### config.mk
export PLATFORM = ihp-sg13g2
export DESIGN_NAME = fsm_seq_ctrl
export DESIGN_NICKNAME = d
export VERILOG_FILES = /design/src/rtl/fsm_seq_ctrl_pkg.sv /design/src/rtl/fsm_seq_ctrl_phase_timer.sv /design/src/rtl/fsm_seq_ctrl.sv
export SDC_FILE = /design/constraint.sdc
export NUM_CORES = 1
export LEC_CHECK = 0
export ABC_AREA = 1
export BUFFER_PORTS_ARGS = -buffer_cell sg13g2_buf_4
export CAP_MARGIN = 15
export CORE_ASPECT_RATIO = 0.75
export CORE_MARGIN = 20
export CORE_UTILIZATION = 45
export DETAILED_ROUTE_END_ITERATION = 6
export PLACE_DENSITY = 0.66
export SYNTH_ARGS = -nofsm -noshare
export SYNTH_HDL_FRONTEND = slang
export SYNTH_SLANG_ARGS = --single-unit
### constraint.sdc
create_clock -name Clock -period 2 [get_ports Clock]
set_input_delay 0.1 -clock Clock [delete_from_list [all_inputs] [get_ports Clock]]
set_output_delay 0.1 -clock Clock [all_outputs]
set_load 0.05 [all_outputs]
### src/rtl/fsm_seq_ctrl_pkg.sv
// fsm_pkg: types shared by the sequencer and the benches that sit around it.
//   phase_e     - controller phase encodings (IDLE, PH1..PH4)
//   fsm_state_e - state codes of the attached Idle/Start/Stop/Clear FSM,
//                 kept here so monitors decode them the same way everywhere
package fsm_pkg;

  typedef enum logic [2:0] {
    PH_IDLE = 3'd0,
    PH_1    = 3'd1,
    PH_2    = 3'd2,
    PH_3    = 3'd3,
    PH_4    = 3'd4
  } phase_e;

  typedef enum logic [1:0] {
    FSM_IDLE  = 2'b00,
    FSM_START = 2'b01,
    FSM_STOP  = 2'b10,
    FSM_CLEAR = 2'b11
  } fsm_state_e;

endpackage

### src/rtl/fsm_seq_ctrl_phase_timer.sv
// phase_timer: loadable down-counter timing one sequencer phase.
//   Clock, Reset - clock and async active-low reset
//   load         - reload the counter with load_val (phase length minus one)
//   load_val     - first count of the phase
//   expire       - high in the last cycle of the phase (count has reached 0)
module phase_timer #(
  parameter int HOLD_W = 8
) (
  input  logic          Clock,
  input  logic          Reset,
  input  logic          load,
  input  logic [HOLD_W:0] load_val,
  output logic          expire
);

  logic [HOLD_W:0] cnt;

  always_ff @(posedge Clock or negedge Reset) begin
    if (!Reset) begin
      cnt <= '0;
    end else if (load) begin
      cnt <= load_val;
    end else if (cnt != '0) begin
      cnt <= cnt - 1'b1;
    end
  end

  assign expire = (cnt == '0);

endmodule

### src/rtl/fsm_seq_ctrl.sv
// fsm_seq_ctrl: drives A of the Idle/Start/Stop/Clear FSM through N full
// rounds and checks the K2/K1 pulses it returns.
//   Clock, Reset      - clock and async active-low reset
//   start             - launch request, ignored while busy
//   hold_cycles       - extra cycles per phase (phase length = hold + 2)
//   num_rounds        - rounds to run; 0 just pulses done
//   K2, K1            - FSM responses, expected in PH3 and PH4 respectively
//   A                 - registered drive to FSM A
//   busy, done, err   - run in progress, one-cycle completion, sticky error
//   rounds_done       - rounds completed without error
//
// state   | meaning
// PH_IDLE | waiting for start, A=0
// PH_1    | A=1, FSM Idle->Start
// PH_2    | A=0, FSM Start->Stop
// PH_3    | A=1, FSM Stop->Clear, K2 expected
// PH_4    | A=0, FSM Clear->Idle, K1 expected
module fsm_seq_ctrl
  import fsm_pkg::*;
#(
  parameter int HOLD_W = 8,
  parameter int CNT_W  = 8
) (
  input  logic              Clock,
  input  logic              Reset,
  input  logic              start,
  input  logic [HOLD_W-1:0] hold_cycles,
  input  logic [CNT_W-1:0]  num_rounds,
  input  logic              K2,
  input  logic              K1,
  output logic              A,
  output logic              busy,
  output logic              done,
  output logic              err,
  output logic [CNT_W-1:0]  rounds_done
);

  localparam logic [HOLD_W:0] ONE_T = (HOLD_W+1)'(1);
  localparam logic [CNT_W-1:0] ONE_R = CNT_W'(1);

  phase_e            phase;
  logic [HOLD_W-1:0] h_lat;
  logic [CNT_W-1:0]  n_lat;
  logic              k2_seen, k1_seen;
  logic              expire, t_load;
  logic [HOLD_W:0]   t_val;
  logic              misplaced, missing, abort, last_round;

  // While idle the timer keeps tracking the live hold input so it already
  // holds L-1 on the edge that accepts start.
  assign t_load = (phase == PH_IDLE) || expire;
  assign t_val  = ((phase == PH_IDLE) ? {1'b0, hold_cycles} : {1'b0, h_lat}) + ONE_T;

  phase_timer #(.HOLD_W(HOLD_W)) u_timer (
    .Clock    (Clock),
    .Reset    (Reset),
    .load     (t_load),
    .load_val (t_val),
    .expire   (expire)
  );

  always_comb begin
    misplaced  = (K1 && (phase == PH_1 || phase == PH_2 || phase == PH_3)) ||
                 (K2 && (phase == PH_1 || phase == PH_2 || phase == PH_4));
    // The pulse sampled on the exit edge itself still counts.
    missing    = expire && ((phase == PH_3 && !(k2_seen || K2)) ||
                            (phase == PH_4 && !(k1_seen || K1)));
    abort      = misplaced || missing;
    last_round = ((rounds_done + ONE_R) == n_lat);
  end

  always_ff @(posedge Clock or negedge Reset) begin
    if (!Reset) begin
      phase       <= PH_IDLE;
      A           <= 1'b0;
      busy        <= 1'b0;
      done        <= 1'b0;
      err         <= 1'b0;
      rounds_done <= '0;
      h_lat       <= '0;
      n_lat       <= '0;
      k2_seen     <= 1'b0;
      k1_seen     <= 1'b0;
    end else begin
      done <= 1'b0;
      if (phase == PH_IDLE) begin
        if (start) begin
          h_lat       <= hold_cycles;
          n_lat       <= num_rounds;
          err         <= 1'b0;
          rounds_done <= '0;
          k2_seen     <= 1'b0;
          k1_seen     <= 1'b0;
          if (num_rounds == '0) begin
            done <= 1'b1;
          end else begin
            phase <= PH_1;
            A     <= 1'b1;
            busy  <= 1'b1;
          end
        end
      end else if (abort) begin
        phase <= PH_IDLE;
        A     <= 1'b0;
        busy  <= 1'b0;
        done  <= 1'b1;
        err   <= 1'b1;
      end else if (expire) begin
        k2_seen <= 1'b0;
        k1_seen <= 1'b0;
        case (phase)
          PH_1: begin phase <= PH_2; A <= 1'b0; end
          PH_2: begin phase <= PH_3; A <= 1'b1; end
          PH_3: begin phase <= PH_4; A <= 1'b0; end
          PH_4: begin
            rounds_done <= rounds_done + ONE_R;
            if (last_round) begin
              phase <= PH_IDLE;
              A     <= 1'b0;
              busy  <= 1'b0;
              done  <= 1'b1;
            end else begin
              phase <= PH_1;
              A     <= 1'b1;
            end
          end
          default: begin phase <= PH_IDLE; A <= 1'b0; busy <= 1'b0; end
        endcase
      end else begin
        if (phase == PH_3 && K2) k2_seen <= 1'b1;
        if (phase == PH_4 && K1) k1_seen <= 1'b1;
      end
    end
  end

endmodule

==> results of run 1 <==
[state kept, by name, indices dropped and copies added, names as in the netlist]
register	flops
k1_seen	1
err	1
phase	2
A	1
n_lat	8
busy	1
h_lat	8
done	1
rounds_done	8
u_timer.cnt	9
k2_seen	1
[kinds of logic (layout without fill, tap and decap cells)]
logic type	after synthesis	after routing	share of synthesized area, %
xor gates and xnor gates	10	10	3.44
and+or+nand+nor	140	140	27.8
muxes	4	4	1.72
DFF	41	41	47.6
AOI/OAI and AO/OA	49	49	10.7
buffers and inverters	53	111	8.72
[stage by stage]
stage / util [%] / power, mW / area (µm²) / hold slack [ps]
CTS: 55.1 / 3.38 / 4870 / 20.9
global placement: 53.2 / 2.98 / 4700 / 272
global route: 55.1 / 3.59 / 4870 / 10.8
detailed placement: 53.2 / 3.00 / 4700 / 277
floorplan: - / 2.69 / 4220 / 197
finish: 55.1 / 3.37 / 4870 / 37.6
[worst min-delay path: stages]
cell     delay, ps
buf_4           60
nand2_1         40
o21ai_1         40
[layer usage]
metal | vias up | global-route usage, %
Metal3 | 18 | 10.8
Metal4 | 0 | 0
Metal5 | - | 0
Metal2 | 876 | 12.8
Metal1 | 1102 | -
[path summary, 6_finish.rpt]
check,start,to,slack (ps),cells past startpoint
setup / recovery,A,u_timer.cnt[7],270,13
hold / removal,num_rounds[1],n_lat[1],40,3
setup reg to reg,A,u_timer.cnt[7],270,13
hold reg to reg,k2_seen,k2_seen,300,2
max in group asynchronous,Reset,rounds_done[6],1420,3
min in group asynchronous,Reset,h_lat[7],60,1
[power groups by stage]
stage	logic, mW	registers, mW	clock network, mW
detailed placement	1.27	1.73	0
global placement	1.27	1.72	0
global route	1.45	1.74	0.411
finish	1.29	1.71	0.370
CTS	1.29	1.71	0.383
floorplan	0.906	1.78	0
[layout by cell type (no fill, tap or decap)]
| cell type | count |
|---|---|
| nand2_1 | 53 |
| inv_1 | 51 |
| dfrbpq_1 | 41 |
| buf_4 | 41 |
| o21ai_1 | 28 |
| nor2_1 | 28 |
| nand3_1 | 27 |
| a21oi_1 | 18 |
| buf_1 | 18 |
| xnor2_1 | 8 |
| nand2b_1 | 5 |
| nand4_1 | 4 |
| nor3_1 | 4 |
| mux2_1 | 4 |
| nor2_2 | 3 |
| and2_1 | 3 |
| nor3_2 | 2 |
| nand3b_1 | 2 |
| nor2b_1 | 2 |
| xor2_1 | 2 |
| a21o_1 | 2 |
| nor4_1 | 2 |
| nand2b_2 | 1 |
| nand2_2 | 1 |
| or2_1 | 1 |
| a22oi_1 | 1 |
| nor2b_2 | 1 |
| and3_1 | 1 |
| buf_2 | 1 |
[cell type report]
cell class,instances,area [µm²]
clock buffers,9,131
clock inverters,7,38.1
fillers,507,3970
inverters,44,240
multi-input cells,203,1850
flip-flops and latches,41,2010
repair buffers,51,604
==> qor.yml, run 1 <==
floorplanning:
  die_w_um: 152
  start_util_pct: 47.8
  core_area_um2: 8840
  boundaryPins: 33
  fp.dieH_um: 124
  rows: 21
  nWellTaps: 0
  die-area_um2: 18800
routing:
  drc: 0
  dr.pass1.iters: 4
  wl_metal2_um: 3670
  num_vias: 1996
  routedWlPerCell_um: 21.4
  drtIter0Drc: 58
  top_layer: "Metal4"
  wirelength_um: 7600
  vias_per_cell: 5.62
  metal4_length_um: 54
  wl_metal3_um: 3870
  ant_nets: 0
place:
  dp_hpwl_um: 6120
  gp_congestion: 0.508
  place_ws_ps: 321
  port_buffers: 32
  dp.cells: 339
global_route:
  overflow: 0
  grt_max_degree: 9
  antenna_found_initial: 0
  first_global_vias: 2144
  grtUsageTotal_pct: 5.87
  grt_pass1_wl_um: 12600
setup_path:
  cp-end-kind: "flop"
  crit_chain: "nor2_2 -> nand2_1 -> buf_1 -> nand2_1 -> o21ai_1 -> and2_1 -> nand2b_2 -> nor2_1 -> nand3b_1 -> nor2_1 -> nand3_1 -> nand2b_1 -> nor2b_1"
  cp_num_buf_inv: 1
  critPathMaxStageDelay_ps: 250
  worst_setup_path_start_kind: "flop"
  worstSetupPathType: "flop to flop"
  cpMaxStageDelayCell: "dfrbpq_1"
  cp_max_fo: 8
  critical_path_required_ps: 2120
  crit_family: "simple AND/OR/NAND/NOR gates"
  crit_arrival_ps: 1850
final_layout:
  layout-drive-gt1-share_pct: 14.1
  final_nets: 371
  final_cells: 355
  area_growth_pct: 15.2
  antenna_cells: 0
sta:
  min_period_over_period_pct: 86.5
  fin_setup_tns_ps: 0
  finalHoldViolCount: 0
  maxSlewViolCount: 0
  drv_fanout: 0
  setup_viol: 0
  period_minus_slack_ps: 1730
  tightest_slew_ps: 234
  fmaxAchievable_mhz: 578
  slew-limit-headroom_pct: 90.7
  setup_ws_ps: 269
  grt_setup_unrepaired: "no"
  finClkSkew_ps: 2.80
clock_network:
  cts.sinks: 41
  cts-root-buf: "buf_4"
  cts_setup_buffers: 0
  cts_max_path_buffers: 2
  cts_hold_buf: 0
  ctsResizeCount: 0
  cts_tree: "built"
  clk_latency_ps: 230
  cts_made_buffers: 9
  cts-htree-levels: 3
  clkTransAtPathRegs_ps: 40
logic_synthesis:
  synthFlopType: "dfrbpq_1"
  avgSynthCellArea_um2: 14.2
  ys_warn_count: 1
  synth.ff_latch_count: 41
  synth_top_cells_by_area: "dfrbpq_1, nand2_1, o21ai_1"
  yosysMostFrequentCell: "nand2_1"
  syn_area_um2: 4220
  synth_cells: 297
  synth_area_leader_cell: "dfrbpq_1"
  ys_types: 31
  yosysSeqAreaShare_pct: 47.6
  synth_nets: 318
  synthTopCellsByCount: "nand2_1, inv_1, dfrbpq_1"
  synth.top_cell.area_share_pct: 47.6
pwr:
  ir_worst_vdd_mv: 8.06
  pwr-share-seq_pct: 50.7
  power_density_nw_per_um2: 692
  combPwrFrac_pct: 38.3
  p_switching_mw: 1.11
  internal_power_mw: 2.25
  netSwitchingFraction_pct: 33.1
  clkPwrFrac_pct: 11.0
  power.leakage_nw: 271
status:
  status: "completed"
job:
  cap_violations: 0
worst_hold_path:
  hold_class: "input port to flop"
Power figures use the tool's default switching activity.
==> run 2, diff against run 1 <==
CTS_BUF_LIST = sg13g2_buf_16   (was not set)
==> run 2 against run 1 <==
Critical path type unchanged. Global-route usage stayed put. Hold slack better by 71 ps. Sequential share of layout area is 2.2 points lower. Highest routed layer unchanged. Maximum frequency is 0.57% higher. Critical endpoint unchanged. Wire length is 0.57% higher.
==> qor.yml, run 2 (synthesis gave the netlist of run 1 again) <==
pwr:
  clkPwrFrac_pct: 23.8  # was 11.0%
  netSwitchingFraction_pct: 30.4  # was 33.1%
  pwr-share-seq_pct: 43.4  # was 50.7%
  power_density_nw_per_um2: 767  # was 692 nW/µm²
  power.leakage_nw: 264  # was 271 nW
  internal_power_mw: 2.75  # was 2.25 mW
  ir_worst_vdd_mv: 10.7  # was 8.06 mV
  finalPower_mw: 3.95  # was 3.37 mW
  combPwrFrac_pct: 32.8  # was 38.3%
  p_switching_mw: 1.20  # was 1.11 mW
clock_network:
  cts-htree-levels: 3  # unchanged
  cts-root-buf: "buf_16"  # was buf_4
  cts_setup_buffers: 0  # unchanged
  clkTransAtPathRegs_ps: 20  # was 40 ps
  cts_tree: "built"  # unchanged
  clk_latency_ps: 160  # was 230 ps
  cts.sinks: 41  # unchanged
  ctsResizeCount: 0  # unchanged
  cts_made_buffers: 9  # unchanged
  cts_max_path_buffers: 2  # unchanged
  cts_hold_buf: 0  # unchanged
sta:
  period_minus_slack_ps: 1720  # was 1730 ps
  fmaxAchievable_mhz: 581  # was 578 MHz
  grt_setup_unrepaired: "no"  # unchanged
  finalHoldViolCount: 0  # unchanged
  setup_ws_ps: 279  # was 269 ps
  slew-limit-headroom_pct: 90.6  # was 90.7%
  whs_ps: 109  # was 37.6 ps
  min_period_over_period_pct: 86.0  # was 86.5%
  drv_fanout: 0  # unchanged
  fin_setup_tns_ps: 0  # unchanged
  tightest_slew_ps: 236  # was 234 ps
  maxSlewViolCount: 0  # unchanged
  finClkSkew_ps: 3.44  # was 2.80 ps
  setup_viol: 0  # unchanged
floorplanning:
  fp.dieH_um: 124  # unchanged
  rows: 21  # unchanged
  nWellTaps: 0  # unchanged
  core_area_um2: 8840  # unchanged
  start_util_pct: 47.8  # unchanged
  die-area_um2: 18800  # unchanged
  die_w_um: 152  # unchanged
  boundaryPins: 33  # unchanged
routing:
  wl_metal2_um: 3740  # was 3670 µm
  metal4_length_um: 35  # was 54 µm
  routedWlPerCell_um: 21.5  # was 21.4 µm
  wirelength_um: 7640  # was 7600 µm
  num_vias: 2020  # was 1,996
  dr.pass1.iters: 4  # unchanged
  vias_per_cell: 5.69  # was 5.62
  drtIter0Drc: 44  # was 58
  ant_nets: 0  # unchanged
  wl_metal3_um: 3860  # was 3870 µm
  drc: 0  # unchanged
final_layout:
  design_area_um2: 5150  # was 4870 µm²
  layout_commonest_cell: "nand2_1"  # unchanged
  final_nets: 371  # unchanged
  layout-drive-gt1-share_pct: 14.1  # unchanged
  mostFrequentLayoutCells: "nand2_1, inv_1, dfrbpq_1"  # was nand2_1, inv_1, dfrbpq_1, buf_4
  largest_reg_flops: 9  # unchanged
  antenna_cells: 0  # unchanged
  final_util_pct: 58.2  # was 55.1%
  area_growth_pct: 21.8  # was 15.2%
  regMostFlops: "u_timer.cnt"  # unchanged
  final_cells: 355  # unchanged
  fillers: 478  # was 507
place:
  gp_congestion: 0.508  # unchanged
  place_ws_ps: 321  # unchanged
  port_buffers: 32  # unchanged
  placed_area_um2: 4700  # unchanged
  dp.cells: 339  # unchanged
  dp_hpwl_um: 6120  # unchanged
global_route:
  grt_max_degree: 9  # unchanged
  grtUsageTotal_pct: 5.87  # unchanged
  grt_pass1_wl_um: 12600  # about the same
  antenna_found_initial: 0  # unchanged
  overflow: 0  # unchanged
  first_global_vias: 2156  # was 2,144
setup_path:
  critical_path_required_ps: 2050  # was 2120 ps
  cp_max_fo: 8  # unchanged
  crit_arrival_ps: 1770  # was 1850 ps
  crit_family: "simple AND/OR/NAND/NOR gates"  # unchanged
  cpMaxStageDelayCell: "dfrbpq_1"  # unchanged
  cp_num_buf_inv: 1  # unchanged
  cp-end-kind: "flop"  # unchanged
  crit_chain: "nor2_2 -> nand2_1 -> buf_1 -> nand2_1 -> o21ai_1 -> and2_1 -> nand2b_2 -> nor2_1 -> nand3b_1 -> nor2_1 -> nand3_1 -> nand2b_1 -> nor2b_1"  # unchanged
  worst_setup_path_start_kind: "flop"  # unchanged
  worstSetupPathType: "flop to flop"  # unchanged
  critPathMaxStageDelay_ps: 240  # was 250 ps
job:
  cap_violations: 0  # unchanged
worst_hold_path:
  hold_class: "input port to flop"  # unchanged
status:
  status: "completed"  # unchanged
==> run 2: cell types whose count changed in the layout (fill, tap and decap cells not counted) <==
cell / before / now
buf_4: 41 / 32
buf_16: 0 / 9
==> run 2: final cells by class <==
| class | instances | area, µm² | area share [%] |
|---|---|---|---|
| multi-input cells | 203 | 1850 | 35.9 |
| inverters | 44 | 240 | 4.65 |
| flip-flops and latches | 41 | 2010 | 39.0 |
| repair buffers | 51 | 604 | 11.7 |
| clock inverters | 7 | 38.1 | 0.740 |
| clock buffers | 9 | 408 | 7.93 |
==> run 2: final timing paths <==
kind / from / end / slack (ps) / depth (start not counted)
worst min register to register: k2_seen / k2_seen / 290 / 2
worst min-delay path: num_rounds[1] / n_lat[1] / 110 / 3
max in group asynchronous: Reset / rounds_done[6] / 1350 / 3
worst max register to register: A / u_timer.cnt[7] / 280 / 13
worst max-delay path: A / u_timer.cnt[7] / 280 / 13
min in group asynchronous: Reset / h_lat[5] / 130 / 1
==> run 2: routing by layer <==
metal | vias to the layer above | track usage [%] | part of all wire, %
Metal1 | 1103 | - | -
Metal2 | 901 | 12.9 | 49
Metal3 | 16 | 10.8 | 51
Metal4 | 0 | 0 | 0.46
Metal5 | - | 0 | 0
==> run 2: power groups by stage <==
stage	registers, mW	logic (mW)	clock network, mW
6_report	1.72	1.29	0.939
5_1_grt	1.75	1.44	0.979
4_1_cts	1.72	1.29	0.952
3_5_place_dp	1.73	1.27	0
3_3_place_gp	1.72	1.27	0
2_1_floorplan	1.78	0.906	0
==> run 2: worst register-to-register path, stage delays in order (launching register included) <==
cell,delay [ps]
dfrbpq_1,240
nor2_2,70
nand2_1,80
buf_1,170
nand2_1,80
o21ai_1,90
and2_1,170
nand2b_2,70
nor2_1,110
nand3b_1,170
nor2_1,120
nand3_1,130
nand2b_1,70
nor2b_1,30
==> run 3, diff against run 2 <==
CORE_UTILIZATION = 50   (was 45)
PLACE_DENSITY = 0.72   (was 0.66)
==> run 3 against run 2 <==
Via count down 1.8%. Combinational power about the same. Maximum frequency is 0.53% higher. Sequential cell count stayed put. Final cell count fell by 0.85%. Clock skew shrank 1.2 ps. Cell area down 0.46%. Sequential power is essentially flat. Sequential share of layout area rose by 0.18 points. Critical path depth fell by 1. Critical path type unchanged. Critical endpoint unchanged. Highest routed layer unchanged.
==> qor.yml, run 3 (synthesis gave the netlist of run 1 again) <==
status:
  status: "completed"  # unchanged
routing:
  ant_nets: 0  # unchanged
  dr.pass1.iters: 4  # unchanged
  wl_metal3_um: 3690  # was 3860 µm
  wl_metal2_um: 3640  # was 3740 µm
  drc: 0  # unchanged
  vias_per_cell: 5.64  # was 5.69
  num_vias: 1984  # was 2,020
  routedWlPerCell_um: 21.1  # was 21.5 µm
  metal4_length_um: 91  # was 35 µm
  drtIter0Drc: 75  # was 44
  wirelength_um: 7420  # was 7640 µm
clock_network:
  cts_setup_buffers: 0  # unchanged
  clkTransAtPathRegs_ps: 20  # about the same
  cts_max_path_buffers: 2  # unchanged
  cts_tree: "built"  # unchanged
  cts_made_buffers: 9  # unchanged
  clk_latency_ps: 160  # about the same
  cts_hold_buf: 0  # unchanged
  cts-root-buf: "buf_16"  # unchanged
  cts.sinks: 41  # unchanged
  cts-htree-levels: 3  # unchanged
  ctsResizeCount: 0  # unchanged
worst_hold_path:
  min_to: "n_lat[5]"  # was n_lat[1]
  hold_class: "input port to flop"  # unchanged
  whs_path_depth: 3  # unchanged
  holdCritStartpoint: "num_rounds[5]"  # was num_rounds[1]
place:
  placed_area_um2: 4680  # was 4700 µm²
  gp_congestion: 0.514  # was 0.508
  port_buffers: 32  # unchanged
  dp_hpwl_um: 5930  # was 6120 µm
floorplanning:
  fp.dieH_um: 120  # was 124 µm
  start_util_pct: 52.9  # was 47.8%
  die-area_um2: 17500  # was 18,800 µm²
  rows: 20  # was 21
  nWellTaps: 0  # unchanged
  boundaryPins: 33  # unchanged
  die_w_um: 146  # was 152 µm
  core_area_um2: 7980  # was 8840 µm²
pwr:
  netSwitchingFraction_pct: 30.1  # was 30.4%
  combPwrFrac_pct: 32.3  # was 32.8%
  clkPwrFrac_pct: 23.9  # was 23.8%
  ir_worst_vdd_mv: 6.94  # was 10.7 mV
  p_switching_mw: 1.18  # was 1.20 mW
  power_density_nw_per_um2: 766  # was 767 nW/µm²
  power.leakage_nw: 213  # was 264 nW
  pwr-share-seq_pct: 43.8  # was 43.4%
  internal_power_mw: 2.74  # was 2.75 mW
global_route:
  grt_max_degree: 9  # unchanged
  grtUsageTotal_pct: 6.25  # was 5.87%
  antenna_found_initial: 0  # unchanged
  grt_pass1_wl_um: 12200  # was 12,600 µm
  overflow: 0  # unchanged
  first_global_vias: 2040  # was 2,156
sta:
  fin_setup_tns_ps: 0  # unchanged
  min_period_over_period_pct: 85.6  # was 86.0%
  finalHoldViolCount: 0  # unchanged
  drv_fanout: 0  # unchanged
  grt_setup_unrepaired: "no"  # unchanged
  tightest_slew_ps: 250  # was 236 ps
  maxSlewViolCount: 0  # unchanged
  setup_viol: 0  # unchanged
  finClkSkew_ps: 2.20  # was 3.44 ps
  period_minus_slack_ps: 1710  # was 1720 ps
  slew-limit-headroom_pct: 90.0  # was 90.6%
  whs_ps: 104  # was 109 ps
  fmaxAchievable_mhz: 584  # was 581 MHz
setup_path:
  critical_path_required_ps: 2050  # about the same
  reg2reg_from: "A"  # unchanged
  worstSetupPathType: "flop to flop"  # unchanged
  r2r_cells: 12  # was 13
  cp-end-kind: "flop"  # unchanged
  r2r_end: "u_timer.cnt[7]"  # unchanged
  worst_setup_path_start_kind: "flop"  # unchanged
  cp_max_fo: 7  # was 8
  r2r_slack_ps: 290  # was 280 ps
  crit_arrival_ps: 1760  # was 1770 ps
final_layout:
  area_growth_pct: 21.3  # was 21.8%
  fillers: 409  # was 478
  layout-drive-gt1-share_pct: 13.9  # was 14.1%
  final_nets: 368  # was 371
  design_area_um2: 5120  # was 5150 µm²
  seqCellArea_um2: 2010  # unchanged
  regMostFlops: "u_timer.cnt"  # unchanged
  antenna_cells: 0  # unchanged
  layout_commonest_cell: "nand2_1"  # unchanged
  multiInputGateArea_um2: 1850  # unchanged
  mostFrequentLayoutCells: "nand2_1, inv_1, dfrbpq_1"  # unchanged
  largest_reg_flops: 9  # unchanged
job:
  cap_violations: 0  # unchanged
## run 3: changes by cell type in the layout (fill, tap and decap cells not counted)
cell and change:
buf_1 -2, buf_2 -1
## run 3: routing by layer
metal	vias up	GRT usage [%]	share of wire, %
Metal1	1092	-	-
Metal4	0	0	1.2
Metal3	25	11.2	50
Metal2	867	14.1	49
Metal5	-	0	0
## run 3: layout make-up
| class | instances | share of cell area [%] |
|---|---|---|
| multi-input combinational | 203 | 36.1 |
| timing repair buffer | 48 | 11.3 |
| inverter | 44 | 4.68 |
| clock buffer | 9 | 7.97 |
| clock inverter | 7 | 0.744 |
| sequential | 41 | 39.2 |
## run 3: worst max-delay path, cell delays in order (launching register included)
cell      delay, ps
dfrbpq_1        240
nor2_2           70
nand2_1          90
buf_1           140
buf_1           170
a21oi_1         120
nand2b_2        140
nor2_1          110
nand3b_1        140
nor2_1          130
nand3_1         140
nand2b_1         80
nor2b_1          30
## run 3: power groups by stage
stage,Combinational [mW],Clock (mW),Sequential (mW)
2_1_floorplan,0.906,0,1.78
3_3_place_gp,1.24,0,1.72
3_5_place_dp,1.26,0,1.73
4_1_cts,1.27,0.946,1.72
5_1_grt,1.41,0.979,1.74
6_report,1.27,0.936,1.72
## run 3: worst max-delay path by stage
stage / slack [ps] / cells after the start / start / endpoint
after detailed placement: 330 / 12 / A / u_timer.cnt[7]
after floorplan: 500 / 12 / A / u_timer.cnt[7]
final: 290 / 12 / A / u_timer.cnt[7]
after CTS: 320 / 12 / A / u_timer.cnt[7]
after global routing: 130 / 12 / A / u_timer.cnt[7]
after global placement: 390 / 13 / A / busy
## run 3: stage by stage
step	setup WS (ps)	power, mW	cells	util (%)
floorplan	498	2.69	297	-
global placement	393	2.96	336	58.6
detailed placement	326	2.99	336	58.6
CTS	319	3.94	352	64.2
global route	129	4.14	352	64.2
finish	288	3.92	352	64.2
